$ cat config.mk
export PLATFORM = asap7
export DESIGN_NAME = riscv_mmio_controller
export DESIGN_NICKNAME = d
export VERILOG_FILES = /design/src/rtl/riscv_mmio_pkg.sv /design/src/rtl/riscv_mmio_addr_decode.sv /design/src/rtl/riscv_mmio_controller.sv
export SDC_FILE = /design/constraint.sdc
export NUM_CORES = 1
export LEC_CHECK = 0
export BUFFER_PORTS_ARGS = -buffer_cell BUFx3_ASAP7_75t_R
export CAP_MARGIN = 40
export CORE_ASPECT_RATIO = 0.6
export CORE_MARGIN = 1
export CORE_UTILIZATION = 50
export CORNER = TC
export DETAILED_ROUTE_END_ITERATION = 10
export PLACE_DENSITY = 0.91
export REMOVE_ABC_BUFFERS = 1
export SETUP_SLACK_MARGIN = 2.0
export SYNTH_ARGS = -nofsm -noshare
export SYNTH_HDL_FRONTEND = slang
export SYNTH_SLANG_ARGS = --single-unit
export TNS_END_PERCENT = 1
$ cat constraint.sdc
# times in ps, capacitances in fF
create_clock -name clk -period 520 [get_ports clk]
set_input_delay 78 -clock clk [delete_from_list [all_inputs] [get_ports clk]]
set_output_delay 78 -clock clk [all_outputs]
set_load 1 [all_outputs]
$ cat src/rtl/riscv_mmio_pkg.sv
// Shared types and constants for the RISC-V MMIO channel controller.
package riscv_mmio_pkg;

  typedef enum logic [1:0] {
    IDLE = 2'd0,
    WAIT = 2'd1,
    DONE = 2'd2
  } mmio_state_e;

  // Register offsets inside one channel slot.
  localparam logic [2:0] TX_OFF = 3'd0;
  localparam logic [2:0] RX_OFF = 3'd4;

  // funct3 access-size codes that the window accepts.
  localparam logic [2:0] F3_SB = 3'b000;
  localparam logic [2:0] F3_LW = 3'b010;

  // Bytes occupied by each channel.
  localparam int unsigned CH_STRIDE = 8;

  // Width of a channel index; a single channel still needs one bit.
  function automatic int unsigned ch_idx_width(input int unsigned n);
    return (n > 1) ? $clog2(n) : 1;
  endfunction

endpackage

$ cat src/rtl/riscv_mmio_addr_decode.sv
// Combinational window decode: claims in-window accesses and classifies them.
module riscv_mmio_addr_decode
  import riscv_mmio_pkg::*;
#(
  parameter logic [31:0] BASE_ADDR = 32'h0000_0400,
  parameter int unsigned NUM_CH    = 2,
  parameter int unsigned CH_W      = 1
) (
  input  logic [31:0]     addr,
  input  logic            mem_valid,
  input  logic            mem_write,
  input  logic [2:0]      funct3,
  output logic            hit,
  output logic            legal,
  output logic [CH_W-1:0] ch,
  output logic            is_rx
);

  localparam logic [31:0] WIN_BYTES = 32'(CH_STRIDE * NUM_CH);

  logic [31:0] offset;
  logic [2:0]  reg_off;
  logic        in_win;
  logic        aligned;
  logic        is_tx;

  // Window compare, channel index and access legality (SB to TX, LW to RX only).
  always_comb begin
    offset  = addr - BASE_ADDR;
    // addr >= BASE_ADDR guarantees the subtraction did not wrap.
    in_win  = (addr >= BASE_ADDR) && (offset < WIN_BYTES);
    hit     = mem_valid && in_win;
    reg_off = {addr[2], 2'b00};
    aligned = (addr[1:0] == 2'b00);
    is_rx   = (reg_off == RX_OFF);
    is_tx   = (reg_off == TX_OFF);
    ch      = CH_W'(offset >> $clog2(CH_STRIDE));
    legal   = hit && aligned &&
              ((is_tx && mem_write && (funct3 == F3_SB)) ||
               (is_rx && !mem_write && (funct3 == F3_LW)));
  end

endmodule

$ cat src/rtl/riscv_mmio_controller.sv
// MMIO channel controller: stalls the core across a req/ack handshake with
// a per-access timeout, and returns load data through the write-back mux.
//
// state | meaning
// ------+-------------------------------------------------------------
// IDLE  | no transaction; a legal hit stalls and latches the request
// WAIT  | ch_req held; waiting on the selected channel's ack or timeout
// DONE  | stall released, load data/err presented, core commits
module riscv_mmio_controller
  import riscv_mmio_pkg::*;
#(
  parameter logic [31:0] BASE_ADDR = 32'h0000_0400,
  parameter int unsigned NUM_CH    = 2,
  parameter int unsigned TIMEOUT   = 255
) (
  input  logic                   clk,
  input  logic                   reset,
  input  logic                   mem_valid,
  input  logic                   mem_write,
  input  logic [2:0]             funct3,
  input  logic [31:0]            addr,
  input  logic [31:0]            wdata,
  output logic                   mmio_hit,
  output logic                   stall,
  output logic [31:0]            rdata,
  output logic                   rdata_valid,
  output logic                   err,
  output logic [NUM_CH-1:0]      ch_req,
  output logic                   ch_we,
  output logic [7:0]             ch_wdata,
  input  logic [NUM_CH-1:0]      ch_ack,
  input  logic [32*NUM_CH-1:0]   ch_rdata
);

  localparam int unsigned CH_W  = ch_idx_width(NUM_CH);
  localparam int unsigned CNT_W = $clog2(TIMEOUT);
  localparam logic [CNT_W-1:0] CNT_LAST = CNT_W'(TIMEOUT - 1);

  mmio_state_e       state_q, state_d;
  logic [CH_W-1:0]   ch_q, ch_d;
  logic              we_q, we_d;
  logic [7:0]        wdata_q, wdata_d;
  logic [NUM_CH-1:0] req_q, req_d;
  logic [CNT_W-1:0]  cnt_q, cnt_d;
  logic [31:0]       rdata_q, rdata_d;
  logic              to_q, to_d;

  logic              dec_hit;
  logic              dec_legal;
  logic [CH_W-1:0]   dec_ch;
  logic              dec_is_rx;

  logic              ack_sel;
  logic [31:0]       sel_rdata;
  logic              stall_c;
  logic              err_c;
  logic              rv_c;
  logic [31:0]       rdata_c;

  // Only the TX byte travels to the peripheral.
  logic              unused_wdata_hi;
  assign unused_wdata_hi = ^wdata[31:8];

  riscv_mmio_addr_decode #(
    .BASE_ADDR (BASE_ADDR),
    .NUM_CH    (NUM_CH),
    .CH_W      (CH_W)
  ) u_decode (
    .addr      (addr),
    .mem_valid (mem_valid),
    .mem_write (mem_write),
    .funct3    (funct3),
    .hit       (dec_hit),
    .legal     (dec_legal),
    .ch        (dec_ch),
    .is_rx     (dec_is_rx)
  );

  // Ack of the requested channel only; req_q is one-hot and zero outside WAIT.
  assign ack_sel = |(ch_ack & req_q);

  // Read-data mux for the latched channel.
  always_comb begin
    sel_rdata = '0;
    for (int c = 0; c < NUM_CH; c++) begin
      if (ch_q == CH_W'(c)) sel_rdata = ch_rdata[32*c +: 32];
    end
  end

  // Next-state and output logic for the handshake FSM.
  always_comb begin
    state_d = state_q;
    ch_d    = ch_q;
    we_d    = we_q;
    wdata_d = wdata_q;
    req_d   = req_q;
    cnt_d   = cnt_q;
    rdata_d = rdata_q;
    to_d    = to_q;
    stall_c = 1'b0;
    err_c   = 1'b0;
    rv_c    = 1'b0;
    rdata_c = '0;
    unique case (state_q)
      IDLE: begin
        if (dec_legal) begin
          stall_c = 1'b1;
          ch_d    = dec_ch;
          we_d    = ~dec_is_rx;
          wdata_d = wdata[7:0];
          req_d   = NUM_CH'(1) << dec_ch;
          cnt_d   = '0;
          rdata_d = '0;
          to_d    = 1'b0;
          state_d = WAIT;
        end else if (dec_hit) begin
          // Illegal in-window access: answered at once, no peripheral traffic.
          err_c = 1'b1;
          rv_c  = ~mem_write;
        end
      end
      WAIT: begin
        stall_c = 1'b1;
        if (ack_sel) begin
          // Ack beats a coincident timeout.
          if (!we_q) rdata_d = sel_rdata;
          req_d   = '0;
          state_d = DONE;
        end else if (cnt_q == CNT_LAST) begin
          rdata_d = '0;
          to_d    = 1'b1;
          req_d   = '0;
          state_d = DONE;
        end else begin
          cnt_d = cnt_q + 1'b1;
        end
      end
      DONE: begin
        // Always back to IDLE so the committing instruction cannot retrigger.
        rv_c    = ~we_q;
        rdata_c = we_q ? 32'd0 : rdata_q;
        err_c   = to_q;
        state_d = IDLE;
      end
      default: state_d = IDLE;
    endcase
  end

  // State, latched request and counter registers.
  always_ff @(posedge clk or posedge reset) begin
    if (reset) begin
      state_q <= IDLE;
      ch_q    <= '0;
      we_q    <= 1'b0;
      wdata_q <= '0;
      req_q   <= '0;
      cnt_q   <= '0;
      rdata_q <= '0;
      to_q    <= 1'b0;
    end else begin
      state_q <= state_d;
      ch_q    <= ch_d;
      we_q    <= we_d;
      wdata_q <= wdata_d;
      req_q   <= req_d;
      cnt_q   <= cnt_d;
      rdata_q <= rdata_d;
      to_q    <= to_d;
    end
  end

  // Combinational outputs are forced quiet while reset is held, so a reset
  // in the middle of a transaction releases the core immediately.
  assign mmio_hit    = dec_hit & ~reset;
  assign stall       = stall_c & ~reset;
  assign err         = err_c & ~reset;
  assign rdata_valid = rv_c & ~reset;
  assign rdata       = reset ? 32'd0 : rdata_c;
  assign ch_req      = req_q;
  assign ch_we       = (state_q == WAIT) & we_q;
  assign ch_wdata    = ((state_q == WAIT) && we_q) ? wdata_q : 8'd0;

endmodule
$ cat asap7_excerpts/config.mk
# Excerpt of asap7/config.mk
# A value set with ?= is a default, which the design's own settings replace.
export DONT_USE_CELLS          = *x1p*_ASAP7* *xp*_ASAP7*
export DONT_USE_CELLS          += SDF* ICG*
export MIN_ROUTING_LAYER       ?= M2
export MIN_CLK_ROUTING_LAYER   ?= M4
export MAX_ROUTING_LAYER       ?= M7
$ cat asap7_excerpts/tech.lef
# Excerpt of asap7/lef/asap7_tech_1x_201209.lef
LAYER M1
  TYPE ROUTING ;
  DIRECTION VERTICAL ;
  PITCH 0.036 ;
  WIDTH 0.018 ;
END M1
LAYER M2
  TYPE ROUTING ;
  DIRECTION HORIZONTAL ;
  WIDTH 0.018 ;
  PITCH 0.045 0.036 ;
END M2
LAYER M3
  TYPE ROUTING ;
  DIRECTION VERTICAL ;
  PITCH 0.036 ;
  WIDTH 0.018 ;
END M3
LAYER M4
  TYPE ROUTING ;
  DIRECTION HORIZONTAL ;
  PITCH 0.048 ;
  WIDTH 0.024 ;
END M4
LAYER M5
  TYPE ROUTING ;
  DIRECTION VERTICAL ;
  PITCH 0.048 ;
  WIDTH 0.024 ;
END M5
LAYER M6
  TYPE ROUTING ;
  DIRECTION HORIZONTAL ;
  PITCH 0.064 ;
  WIDTH 0.032 ;
END M6
LAYER M7
  TYPE ROUTING ;
  DIRECTION VERTICAL ;
  PITCH 0.064 ;
  WIDTH 0.032 ;
  TYPE ROUTING ;
  DIRECTION VERTICAL ;
END M7
# Excerpt of asap7/lef/asap7sc7p5t_28_R_1x_220121a.lef
SITE asap7sc7p5t
  CLASS CORE ;
  SIZE 0.054 BY 0.270 ;
END asap7sc7p5t
$ cat asap7_excerpts/setRC.tcl
# Excerpt of asap7/setRC.tcl
# Resistance in kohm and capacitance in fF, per um of wire. Final timing uses extracted values instead.
set_layer_rc -layer M2 -resistance 4.62311E-02 -capacitance 1.84542E-01
set_layer_rc -layer M3 -resistance 3.63251E-02 -capacitance 1.53955E-01
set_layer_rc -layer M4 -resistance 2.03083E-02 -capacitance 1.89434E-01
set_layer_rc -layer M5 -resistance 1.93005E-02 -capacitance 1.71593E-01
set_layer_rc -layer M6 -resistance 1.18619E-02 -capacitance 1.76146E-01
set_layer_rc -layer M7 -resistance 1.25311E-02 -capacitance 1.47030E-01
set_wire_rc -signal -resistance 3.23151E-02 -capacitance 1.73323E-01
set_wire_rc -clock -resistance 5.13971E-02 -capacitance 1.44549E-01
$ cat asap7_excerpts/cells.lib
/* Excerpt of the cell library that the flow read, with its values unchanged. Cells: for some kinds
   of gate, the type with the most instances after synthesis of the first run. It also covers part
   of the worst setup path after synthesis of the first run. Delay tables are given for some arcs of
   that path, cut to the rows and columns near its slews and loads. All files have the units and
   conditions of the first. Other cells, attributes and tables are omitted. */
/* asap7/lib/NLDM/asap7sc7p5t_INVBUF_RVT_TT_nldm_220122.lib.gz */
library (asap7sc7p5t_INVBUF_RVT_TT_nldm_211120) {
  delay_model : table_lookup;
  capacitive_load_unit (1,ff);
  leakage_power_unit : "1pW";
  time_unit : "1ps";
  voltage_unit : "1V";
  nom_temperature : 25;
  nom_voltage : 0.7;
  operating_conditions (PVT_0P7V_25C) {
    process : 1;
    temperature : 25;
    voltage : 0.7;
  }
  lu_table_template (delay_template_7x7_x1) {
    variable_1 : input_net_transition;
    variable_2 : total_output_net_capacitance;
  }
  cell (INVx1_ASAP7_75t_R) {
    area : 0.04374;
    leakage_power () {
      value : 51.1588;
    }
    pin (Y) {
      direction : output;
      function : "!A";
      max_capacitance : 46.08;
      timing () {
        related_pin : "A";
        timing_sense : negative_unate;
        timing_type : combinational;
        cell_rise (delay_template_7x7_x1) {
          index_1 ("5, 10");
          index_2 ("23.04, 46.08");
          values ( \
            "95.0852, 185.841", \
            "96.774, 187.526" \
          );
        }
      }
    }
    pin (A) {
      direction : input;
      capacitance : 0.619928;
    }
  }
}
/* asap7/lib/NLDM/asap7sc7p5t_OA_RVT_TT_nldm_211120.lib.gz */
library (asap7sc7p5t_OA_RVT_TT_nldm_211120) {
  lu_table_template (delay_template_7x7_x1) {
    variable_1 : input_net_transition;
    variable_2 : total_output_net_capacitance;
  }
  cell (OAI21x1_ASAP7_75t_R) {
    area : 0.11664;
    pin (Y) {
      direction : output;
      function : "(!A1 * !A2) + (!B)";
      max_capacitance : 46.08;
      timing () {
        related_pin : "A2";
        timing_sense : negative_unate;
        timing_type : combinational;
        cell_rise (delay_template_7x7_x1) {
          index_1 ("5, 10, 20");
          index_2 ("0.72, 1.44");
          values ( \
            "10.3322, 13.1683", \
            "11.6909, 14.5349", \
            "14.1583, 17.2087" \
          );
        }
      }
    }
    pin (A1) {
      direction : input;
      capacitance : 1.1124;
    }
    pin (A2) {
      direction : input;
      capacitance : 0.952497;
    }
    pin (B) {
      direction : input;
      capacitance : 1.25069;
    }
  }
}
/* asap7/lib/NLDM/asap7sc7p5t_SEQ_RVT_TT_nldm_220123.lib */
library (asap7sc7p5t_SEQ_RVT_TT_nldm_220123) {
  cell (DFFASRHQNx1_ASAP7_75t_R) {
    area : 0.37908;
    leakage_power () {
      value : 288.555;
    }
    pin (QN) {
      direction : output;
      function : "IQN";
      max_capacitance : 46.08;
    }
    pin (CLK) {
      direction : input;
      capacitance : 0.462899;
    }
    pin (D) {
      direction : input;
      capacitance : 0.561679;
    }
    pin (RESETN) {
      direction : input;
      capacitance : 0.73979;
    }
    pin (SETN) {
      direction : input;
      capacitance : 1.07945;
    }
    ff (IQN,IQNN) {
      clear : "!SETN";
      clocked_on : "CLK";
      next_state : "!D";
      preset : "!RESETN";
    }
  }
}
/* asap7/lib/NLDM/asap7sc7p5t_SIMPLE_RVT_TT_nldm_211120.lib.gz */
library (asap7sc7p5t_SIMPLE_RVT_TT_nldm_211120) {
  lu_table_template (delay_template_7x7_x1) {
    variable_1 : input_net_transition;
    variable_2 : total_output_net_capacitance;
  }
  cell (AND3x1_ASAP7_75t_R) {
    area : 0.08748;
    pin (Y) {
      direction : output;
      function : "(A * B * C)";
      max_capacitance : 46.08;
      timing () {
        related_pin : "B";
        timing_sense : positive_unate;
        timing_type : combinational;
        cell_rise (delay_template_7x7_x1) {
          index_1 ("80, 160, 320");
          index_2 ("1.44, 2.88");
          values ( \
            "39.9638, 46.6283", \
            "48.1499, 54.9234", \
            "59.7234, 66.812" \
          );
        }
      }
    }
    pin (A) {
      direction : input;
      capacitance : 0.589755;
    }
    pin (B) {
      direction : input;
      capacitance : 0.553015;
    }
    pin (C) {
      direction : input;
      capacitance : 0.55229;
    }
  }
  cell (NAND2x1_ASAP7_75t_R) {
    area : 0.08748;
    leakage_power () {
      value : 91.2355;
    }
    pin (Y) {
      direction : output;
      function : "(!A) + (!B)";
      max_capacitance : 46.08;
      timing () {
        related_pin : "B";
        timing_sense : negative_unate;
        timing_type : combinational;
        cell_fall (delay_template_7x7_x1) {
          index_1 ("20, 40");
          index_2 ("0.72, 1.44");
          values ( \
            "10.2158, 13.1088", \
            "12.9037, 16.8992" \
          );
        }
      }
    }
    pin (A) {
      direction : input;
      capacitance : 0.990183;
    }
    pin (B) {
      direction : input;
      capacitance : 0.990331;
    }
  }
}
# Yosys cells after proc, flatten, opt, wreduce, memory -nomap -nowiden
# Index checks and enable logic that the tools add are counted.
# word_totals
regBits	55
in_bits	137
output_inout_bits	47
elab_cells	89
# op_classes
addsub	2
n_lt_le_gt_ge	2
n_eq_ne	10
n_shift	1
mux	34
bitwise_logic	10
n_reduce_logical	22
# ops
operator	count
$mux W32	8
$pmux W32 S2	1
$ge A32 B11 Y1 const B	1
$lt A32 B5 Y1 const B	1
$mux W8	4
$sub A32 B11 Y32 const B	1
$pmux W8 S2	1
$mux W2	6
$reduce_and A4 Y1	3
$logic_and A1 B1 Y1	9
$add A8 B1 Y8 const B	1
$eq A8 B8 Y1 const B	1
$mux W1	8
$ne A2 B2 Y1 const B	4
$pmux W1 S2	4
$pmux W2 S2	2
$ne A3 B3 Y1 const B	2
$and A1 B1 Y1	5
$logic_not A2 Y1	2
$not A1 Y1	4
$reduce_and A2 Y1	2
$eq A3 B2 Y1 const B	1
$logic_not A3 Y1	1
$reduce_and A3 Y1	1
other kinds (8)	8

# Depth between registers and ports, before layout
# Gate-level depths: netlist of the first run.
# logic_depth
ltp_word	9
ltp_mapped	10
mapped_depth_nobuf	7

# Modules after synthesis
# From an unflattened synthesis of the first run, not the netlist that was laid out.
# unflattened
cells_unflattened	380
area_unflattened_um2	49.047
# modules_own_cells
module	instances	cells_per_inst	area_each_um2	seq_area_each_um2
riscv_mmio_controller	1	348	45.927	20.849
riscv_mmio_addr_decode	1	32	3.120	0.000

# Worst setup path before layout of the first run
# OpenSTA, ideal clock, no wires.
# synth_path
kind	in2out
from	in reset
to	out rdata_valid
t_arrival_ps	336.7
required_time_ps	442.0
path_slack_ps	105.3
path_stages	4
path_buffers	0
path_cell_list	INVx1 AND3x1 NAND2x1 OAI21x1
# synth_between
elab_chain_cells	2
# synth_rtl
element	line	text
start, declared	riscv_mmio_controller.sv:17	input logic reset,
$not A1 Y1	riscv_mmio_controller.sv:177	assign rdata_valid = rv_c & ~reset;
$and A1 B1 Y1	riscv_mmio_controller.sv:177	
end, declared	riscv_mmio_controller.sv:26	output logic rdata_valid,
# No other way between the ends.

# Final worst setup path of the first run
# layout_path
from	reg state_q[1]
to	reg rdata_q[19]
# layout_between
elab_chain_cells	3
elab_cells_between_ends	8
cone_classes	eq/ne (4); mux (1); reduce/logical (3)
# layout_rtl
element	line	text
start, declared	riscv_mmio_controller.sv:39	mmio_state_e state_q, state_d;
start signal, assigned	riscv_mmio_controller.sv:161	state_q <= state_d;
$eq A2 B1 Y1 or $logic_not A2 Y1 (tied branches)	riscv_mmio_controller.sv:104	unique case (state_q)
$ne A3 B3 Y1 (no line), or another cell as far along	--	
$reduce_and A4 Y1 (no line)	--	
end signal, assigned	riscv_mmio_controller.sv:167	rdata_q <= rdata_d;
end, declared	riscv_mmio_controller.sv:45	logic [31:0] rdata_q, rdata_d;
# Parallel ways exist; a longest one is shown, timed or not.
# A chain may end at the register's enable or synchronous reset.

# The excerpt's cells in the synthesized netlist of the first run
# synth_cell_usage
cell_type	count	area_um2
DFFASRHQNx1	55	20.849
INVx1	51	2.231
NAND2x1	49	4.287
OAI21x1	42	4.899
AND3x1	4	0.350
other types (27)	229	23.255
total	430	55.871

# Slew, load and delay along the worst setup path after synthesis of the first run
# OpenSTA, ideal clock, no wires.
# synth_path_start
kind	in2out
input_arrival_ps	78.0
# synth_path_arcs
cell_type	pins	edges	input_slew_ps	fanout	output_load_fF	cell_delay_ps	t_out_ps
INVx1	A -> Y	fall -> rise	0.0	58	42.21	168.9	246.9
AND3x1	B -> Y	rise -> rise	369.1	2	1.56	63.9	310.8
NAND2x1	B -> Y	rise -> fall	26.2	1	0.95	12.1	322.9
OAI21x1	A2 -> Y	fall -> rise	13.9	1	1.00	13.8	336.7
# synth_capture
t_arrival_ps	336.7
required_time_ps	442.0
path_slack_ps	105.3

==> results of run 1 <==
-- metal layers --
layer  share of wire [%]  GRT usage (%)  up-vias
M1                     -              -     1804
M2                    35           22.2     2396
M3                    44           19.3      403
M4                    14           4.77      108
M5                   7.9           3.99        0
M6                     0              0        0
M7                     0              0        -
-- cell families after synthesis --
group | count (synthesis)
simple gates | 186
flops | 55
buf+inv | 81
other cells | 1
compound gates | 99
xor+xnor | 8
-- layout by cell type (no fill, tap or decap), types with 7 or more instances in the layout --
cell,Yosys,final
OR3x1,12,12
DFFASRHQNx1,55,55
XOR2x2,7,7
BUFx3,4,164
OA21x2,43,43
OR4x1,18,18
TIEHIx1,1,55
INVx1,51,50
NOR2x1,44,44
OAI21x1,42,42
AND2x2,8,8
OR4x2,32,32
NAND2x1,49,49
-- synth_stat cells, types with 3 or more instances --
library cell	instances
AND3x1	4
AND2x2	8
AND4x1	3
AO21x1	6
XOR2x2	7
OR4x1	18
DFFASRHQNx1	55
NOR2x1	44
INVx1	51
OA21x2	43
BUFx6f	5
NAND2x1	49
OR4x2	32
OR5x1	6
OR3x1	12
BUFx3	4
BUFx2	19
AO22x1	3
OAI21x1	42
OR2x2	3
-- flip-flops by register name (all words and copies together) (netlist names) --
signal,flops
to_q,1
we_q,1
state_q,2
rdata_q,32
wdata_q,8
cnt_q,8
ch_req,2
ch_q,1
-- cell type report --
| class | count | area, um2 |
|---|---|---|
| Clock buffer | 6 | 0.685 |
| Tap cell | 60 | 1.75 |
| Sequential cell | 55 | 20.8 |
| Tie cell | 55 | 2.41 |
| Clock inverter | 2 | 0.190 |
| Fill cell | 600 | 37.3 |
| Multi-Input combinational cell | 293 | 30.1 |
| Inverter | 52 | 2.33 |
| Timing Repair Buffer | 166 | 14.6 |
-- power by group through the flow --
stage | Clock, W | Combinational [W] | Sequential [W]
finish | 0.0000674 | 0.0000393 | 0.0000779
global route | 0.0000717 | 0.0000413 | 0.0000779
CTS | 0.0000689 | 0.0000391 | 0.0000779
detailed placement | 0 | 0.0000390 | 0.0000808
global placement | 0 | 0.0000384 | 0.0000808
floorplan | 0 | 0.0000150 | 0.0000809
-- metrics by stage --
stage                     util [%]  total power [W]  setup WS [ps]  instances
after floorplan                  -        0.0000958           26.7        455
after global placement        65.4         0.000119           70.2        681
after detailed placement      65.4         0.000120           64.2        681
after CTS                     66.2         0.000186           67.6        689
after global routing          66.2         0.000191           48.9        689
final                         66.2         0.000185           63.8        689
-- worst register-to-register path, stage delays in order, from the launching register on --
cell and delay (ps):
DFFASRHQNx1 87, INVx1 30, OR3x1 71, OAI21x1 128, AOI21x1 46, BUFx6f 47
OAI21x1 29
-- worst min path at each step --
stage	from	slack (ps)	cells after the start	endpoint
2_1_floorplan	rdata_q[10]	57	1	rdata_q[10]
3_3_place_gp	rdata_q[29]	58	1	rdata_q[29]
3_5_place_dp	rdata_q[11]	58	1	rdata_q[11]
4_1_cts	reset	14	2	to_q
5_1_grt	reset	12	2	to_q
6_report	reset	15	2	to_q
==> PnR_summary.wiki, run 1 <==
{| class="wikitable"
! Metric !! Value
|-
| Parity-gate share of the synthesized area counting xor and xnor cells || 2.30%
|-
| Drt pass-1 iters || 4
|-
| Largest cells by area after synthesis || DFFASRHQNx1, OAI21x1, OA21x2
|-
| Netlist Area Pre-Place || 55.9 um2
|-
| Number of global-route vias before repair || 4753
|-
| Slew at the pin closest to its max-slew limit || 245 ps
|-
| Setup Buffers After CTS || 0
|-
| Minimum hold slack || 15.2 ps
|-
| Gate family responsible for the most delay along the worst path || compound AO/OA/AOI/OAI gates
|-
| Outcome || completed
|-
| Share of synthesized area occupied by flip-flops and latches || 37.3%
|-
| Proportion of netlist area held by the largest area contributor || 37.3%
|-
| Total negative slack for setup checks || 0 ps
|-
| Count of hold buffers inserted by post-cts repair || 0
|-
| Post-synthesis compound-gate area fraction || 19.4%
|-
| Minimum clock period || 456 ps
|-
| Clk buf depth || 2
|-
| Worst clock skew || 4.34 ps
|-
| Adder-Cell Fraction of Synth Area || 0%
|-
| First-pass GRT wire length || 2130 um
|-
| Routed length on M2 || 454 um
|-
| Top FF cell, synth || DFFASRHQNx1
|-
| Amount of wire on M3 after detailed routing || 575 um
|-
| First DRT Iteration DRCs || 105
|-
| CTS tree || built
|-
| Yosys warnings || 1
|-
| Fraction of registers with async set or reset after synthesis || 100%
|-
| Required time of the critical path || 562 ps
|-
| Startpoint Class || register
|-
| Slew Limit Fails || 0
|-
| Largest net degree at the start of global routing || 63
|-
| Number of distinct library cell variants in the gate-level netlist after synthesis || 32
|-
| DRC violation count after routing || 0
|-
| Hold crit path type || primary input to async pin
|-
| Part of the total power dissipated in sequential elements || 42.2%
|-
| Most frequent cell on the critical path || OAI21x1
|-
| Clock tree root driver cell || BUFx4
|-
| Portion of the clock cycle consumed by the worst path in the final layout || 87.7%
|-
| Critical Path Stages || 6
|-
| Main combinational cell family by area after synthesis || simple AND/OR/NAND/NOR gates
|-
| Number of setup violations in the final report || 0
|-
| Crit path DAT || 499 ps
|-
| Max-capacitance violation count || 0
|-
| Worst path bufs/invs || 2
|-
| Clock-pin slew on the worst setup and hold paths || 30 ps
|-
| Share of layout cells above drive strength 1 || 43.7%
|-
| Master of the slowest instance on the critical path || OAI21x1
|-
| Tot GR Track Use || 10.2%
|-
| IR Drop Worst-Case VDD || 1390 uV
|-
| Portion of total power attributed to combinational logic || 21.3%
|-
| Static leakage || 65.9 nW
|-
| Terminus of the critical flop-to-flop path || rdata_q[19]
|-
| Die footprint || 159 um2
|-
| Switching Power || 0.0000578 W
|-
| Core Area || 110 um2
|-
| Highest cell delay on the worst timing path || 127 ps
|-
| Worst path cell trace || INVx1, OR3x1, OAI21x1, AOI21x1, BUFx6f, OAI21x1
|-
| Worst R2R Start || state_q[1]
|-
| Worst-case register-to-register setup slack || 64 ps
|-
| PortBufs || 159
|-
| Unrepaired setup endpoints after global routing || no
|-
| Placer's final routability congestion estimate || 0.567
|-
| Length of routed M4 wiring || 179 um
|-
| Relative contribution of the clock network to total power || 36.5%
|-
| Number of routed nets with antenna violations || 0
|-
| Number of H-tree levels || 2
|-
| Routed via count divided by cell count || 6.84
|-
| Initial Util || 50.7%
|-
| Worst slew margin || 23.6%
|-
| Synthesized-area fraction occupied by and/or/nand/nor cells || 32.2%
|-
| Area leader, netlist || DFFASRHQNx1
|-
| Cell Int Power || 0.000127 W
|-
| Number of failing hold endpoints at the final stage || 0
|-
| Setup crit end || rdata_q[19]
|-
| HPWL Detailed || 1020 um
|-
| Number of top-level pins || 184
|-
| Nature of the critical path endpoint || register
|-
| FF+latch count, synth || 55
|-
| Mapped Cells || 430
|-
| PwrDens || 2530 nW/um2
|-
| Max frequency || 2.19 GHz
|-
| Max Fanout on Critical Path || 33
|-
| Total number of vias || 4711
|-
| Switching share of power || 31.3%
|-
| Area after DPL || 72.1 um2
|-
| Final instance area || 72.9 um2
|-
| Number of buffers inserted during clock tree synthesis || 5
|-
| Sum of overflow across all layers after global routing || 0
|-
| Chip Width || 15.6 um
|-
| Mean cell area of the mapped netlist || 0.130 um2
|-
| Die extent in y || 10.2 um
|-
| Total wire length || 1310 um
|-
| Antenna diodes || 0
|-
| Wirelength per Cell || 1.90 um
|-
| Clock latency at the later pin of the worst-skew pair || 60 ps
|-
| Area growth from synthesis to final layout || 30.6%
|-
| Number of cells upsized or downsized after cts || 0
|-
| Beginning of the critical path || state_q[1]
|-
| Number of cell rows || 30
|-
| Final net count || 765
|-
| Critical Setup Path Class || register to register
|-
| Cells on worst reg2reg path || 6
|-
| Number of clock sinks || 55
|}
(Power assumes the default switching activity.)
==> run 2, diff against run 1 <==
PLACE_DENSITY = 0.82   (was 0.91)
==> run 2 against run 1 <==
  * Non-clock buffer count is 3 higher
  * Wire length increased by 1.1%
  * Power shrank 3.0%
  * Sequential power about the same
  * Largest cell class unchanged
  * Largest power group unchanged
==> PnR_summary.wiki, run 2 (synthesis gave the netlist of run 1 again) <==
{| class="wikitable"
! Metric !! Value
|-
| Outcome || completed
|-
| Area growth from synthesis to final layout || 30.9%
|-
| Max frequency || 2.16 GHz
|-
| Number of clock sinks || 55
|-
| Number of top-level pins || 184
|-
| Worst path cell trace || BUFx3, OR5x1, OR3x1, AO22x1, OR3x1, OR5x2, AOI21x1, BUFx3
|-
| M4 demand-to-capacity share in global routing || 4.45%
|-
| Number of cells upsized or downsized after cts || 0
|-
| Total wire length || 1330 um
|-
| Setup crit end || stall
|-
| Number of H-tree levels || 2
|-
| Drt pass-1 iters || 4
|-
| PortBufs || 159
|-
| Worst R2R Start || state_q[1]
|-
| Critical Path Stages || 8
|-
| Die footprint || 159 um2
|-
| Terminus of the critical flop-to-flop path || rdata_q[22]
|-
| Number of routed nets with antenna violations || 0
|-
| PwrDens || 2450 nW/um2
|-
| M2 track utilization from global routing || 23.7%
|-
| IR Drop Worst-Case VDD || 1190 uV
|-
| Worst-case register-to-register setup slack || 76 ps
|-
| Number of global-route vias before repair || 4669
|-
| Master of the slowest instance on the critical path || OR5x2
|-
| Crit path DAT || 384 ps
|-
| Total negative slack for setup checks || 0 ps
|-
| Routed via count divided by cell count || 6.82
|-
| Number of buffers inserted during clock tree synthesis || 5
|-
| Chip Width || 15.6 um
|-
| Cells on worst reg2reg path || 6
|-
| Final net count || 768
|-
| Placed instance count || 684
|-
| Slew Limit Fails || 0
|-
| Antenna diodes || 0
|-
| Count of hold buffers inserted by post-cts repair || 0
|-
| CTS tree || built
|-
| Wirelength per Cell || 1.92 um
|-
| Hold crit path type || primary input to async pin
|-
| Max Fanout on Critical Path || 7
|-
| Critical Setup Path Class || primary input to output port
|-
| Power after layout || 0.000179 W
|-
| Worst clock skew || 5.91 ps
|-
| Highest cell delay on the worst timing path || 65 ps
|-
| Number of flip-flops in the largest register || 32
|-
| Nature of the critical path endpoint || output port
|-
| Final cell count without fillers || 692
|-
| Total area of multi-input combinational cells || 30.1 um2
|-
| Busiest grt layer || M2
|-
| Worst slew margin || 25.7%
|-
| Clock tree root driver cell || BUFx4
|-
| Worst path bufs/invs || 2
|-
| Placer's final routability congestion estimate || 0.575
|-
| Static leakage || 66.5 nW
|-
| Startpoint Class || primary input
|-
| Max-capacitance violation count || 0
|-
| Required time of the critical path || 442 ps
|-
| Clk buf depth || 2
|-
| Sum of overflow across all layers after global routing || 0
|-
| Slew at the pin closest to its max-slew limit || 238 ps
|-
| Count of filler cells inserted in the layout || 594
|-
| Gate family responsible for the most delay along the worst path || simple AND/OR/NAND/NOR gates
|-
| Total number of vias || 4718
|-
| Initial Util || 50.7%
|-
| Number of setup violations in the final report || 0
|-
| Tot GR Track Use || 10.3%
|-
| Unrepaired setup endpoints after global routing || no
|-
| DRC violation count after routing || 0
|-
| Number of cell rows || 30
|-
| Most frequent cells in the layout || BUFx3, DFFASRHQNx1, TIEHIx1
|-
| Minimum clock period || 462 ps
|-
| Registers with the most flip-flops || rdata_q (32), cnt_q (8), wdata_q (8)
|-
| FF/Latch Area || 20.8 um2
|-
| Clock-pin slew on the worst setup and hold paths || 29 ps
|-
| Largest net degree at the start of global routing || 42
|-
| Number of failing hold endpoints at the final stage || 0
|-
| Largest register by flop count || rdata_q
|-
| First DRT Iteration DRCs || 117
|-
| Clock latency at the later pin of the worst-skew pair || 61 ps
|-
| Beginning of the critical path || addr[11]
|-
| Setup Buffers After CTS || 0
|-
| Core Area || 110 um2
|-
| Share of layout cells above drive strength 1 || 44.0%
|-
| First-pass GRT wire length || 2150 um
|-
| Die extent in y || 10.2 um
|-
| Routing usage on M3 || 19.1%
|-
| HPWL Detailed || 1060 um
|-
| Commonest non-fill, non-tap cell in the layout || BUFx3
|-
| Portion of the clock cycle consumed by the worst path in the final layout || 88.8%
|}
[run 2: cell count changes in the layout (fill, tap and decap cells not counted), sizes merged]
cell,before,now
BUF,172,174
INV,54,55
[run 2: metrics by stage]
stage	area (um2)	hold WS [ps]	util, %	setup WS (ps)
2_1_floorplan	55.7	56.6	-	26.7
3_3_place_gp	72.4	57.8	65.7	65.8
3_5_place_dp	72.4	58.3	65.7	63.4
4_1_cts	73.1	28.3	66.3	63.0
5_1_grt	73.1	29.8	66.3	51.2
6_report	73.1	29.9	66.3	58.0
[run 2: cell type report]
cell class / instances / area share, %
flip-flops and latches: 55 / 28.5
inverters: 52 / 3.19
clock inverters: 3 / 0.319
repair buffers: 169 / 20.5
multi-input cells: 293 / 41.1
well taps: 60 / 2.39
clock buffers: 5 / 0.698
tie cells: 55 / 3.29
[run 2: worst reg2reg max path, stage delays in order, from the launching register on]
cell and delay (ps):
DFFASRHQNx1 86, INVx1 28, OR3x1 71, OAI21x1 124, AOI21x1 42, BUFx6f 44
OAI21x1 31
[run 2: where the power goes]
part / internal (W) / total [W] / switching [W]
Sequential: 0.0000779 / 0.0000779 / 0.000000000000260
Combinational: 0.0000227 / 0.0000396 / 0.0000169
Clock: 0.0000202 / 0.0000616 / 0.0000414
Total: 0.000121 / 0.000179 / 0.0000583
[run 2: worst min path at each step]
stage,endpoint,slack [ps],cells after the start
floorplan,rdata_q[10],57,1
global placement,rdata_q[21],58,1
detailed placement,rdata_q[30],58,1
CTS,to_q,28,2
global route,wdata_q[5],30,2
finish,to_q,30,2
[run 2: layer usage]
| metal | wire [um] | up-vias |
|---|---|---|
| M4 | 180 | 106 |
| M7 | 0 | - |
| M6 | 0 | 0 |
| M1 | - | 1810 |
| M3 | 589 | 389 |
| M5 | 89 | 0 |
| M2 | 467 | 2413 |
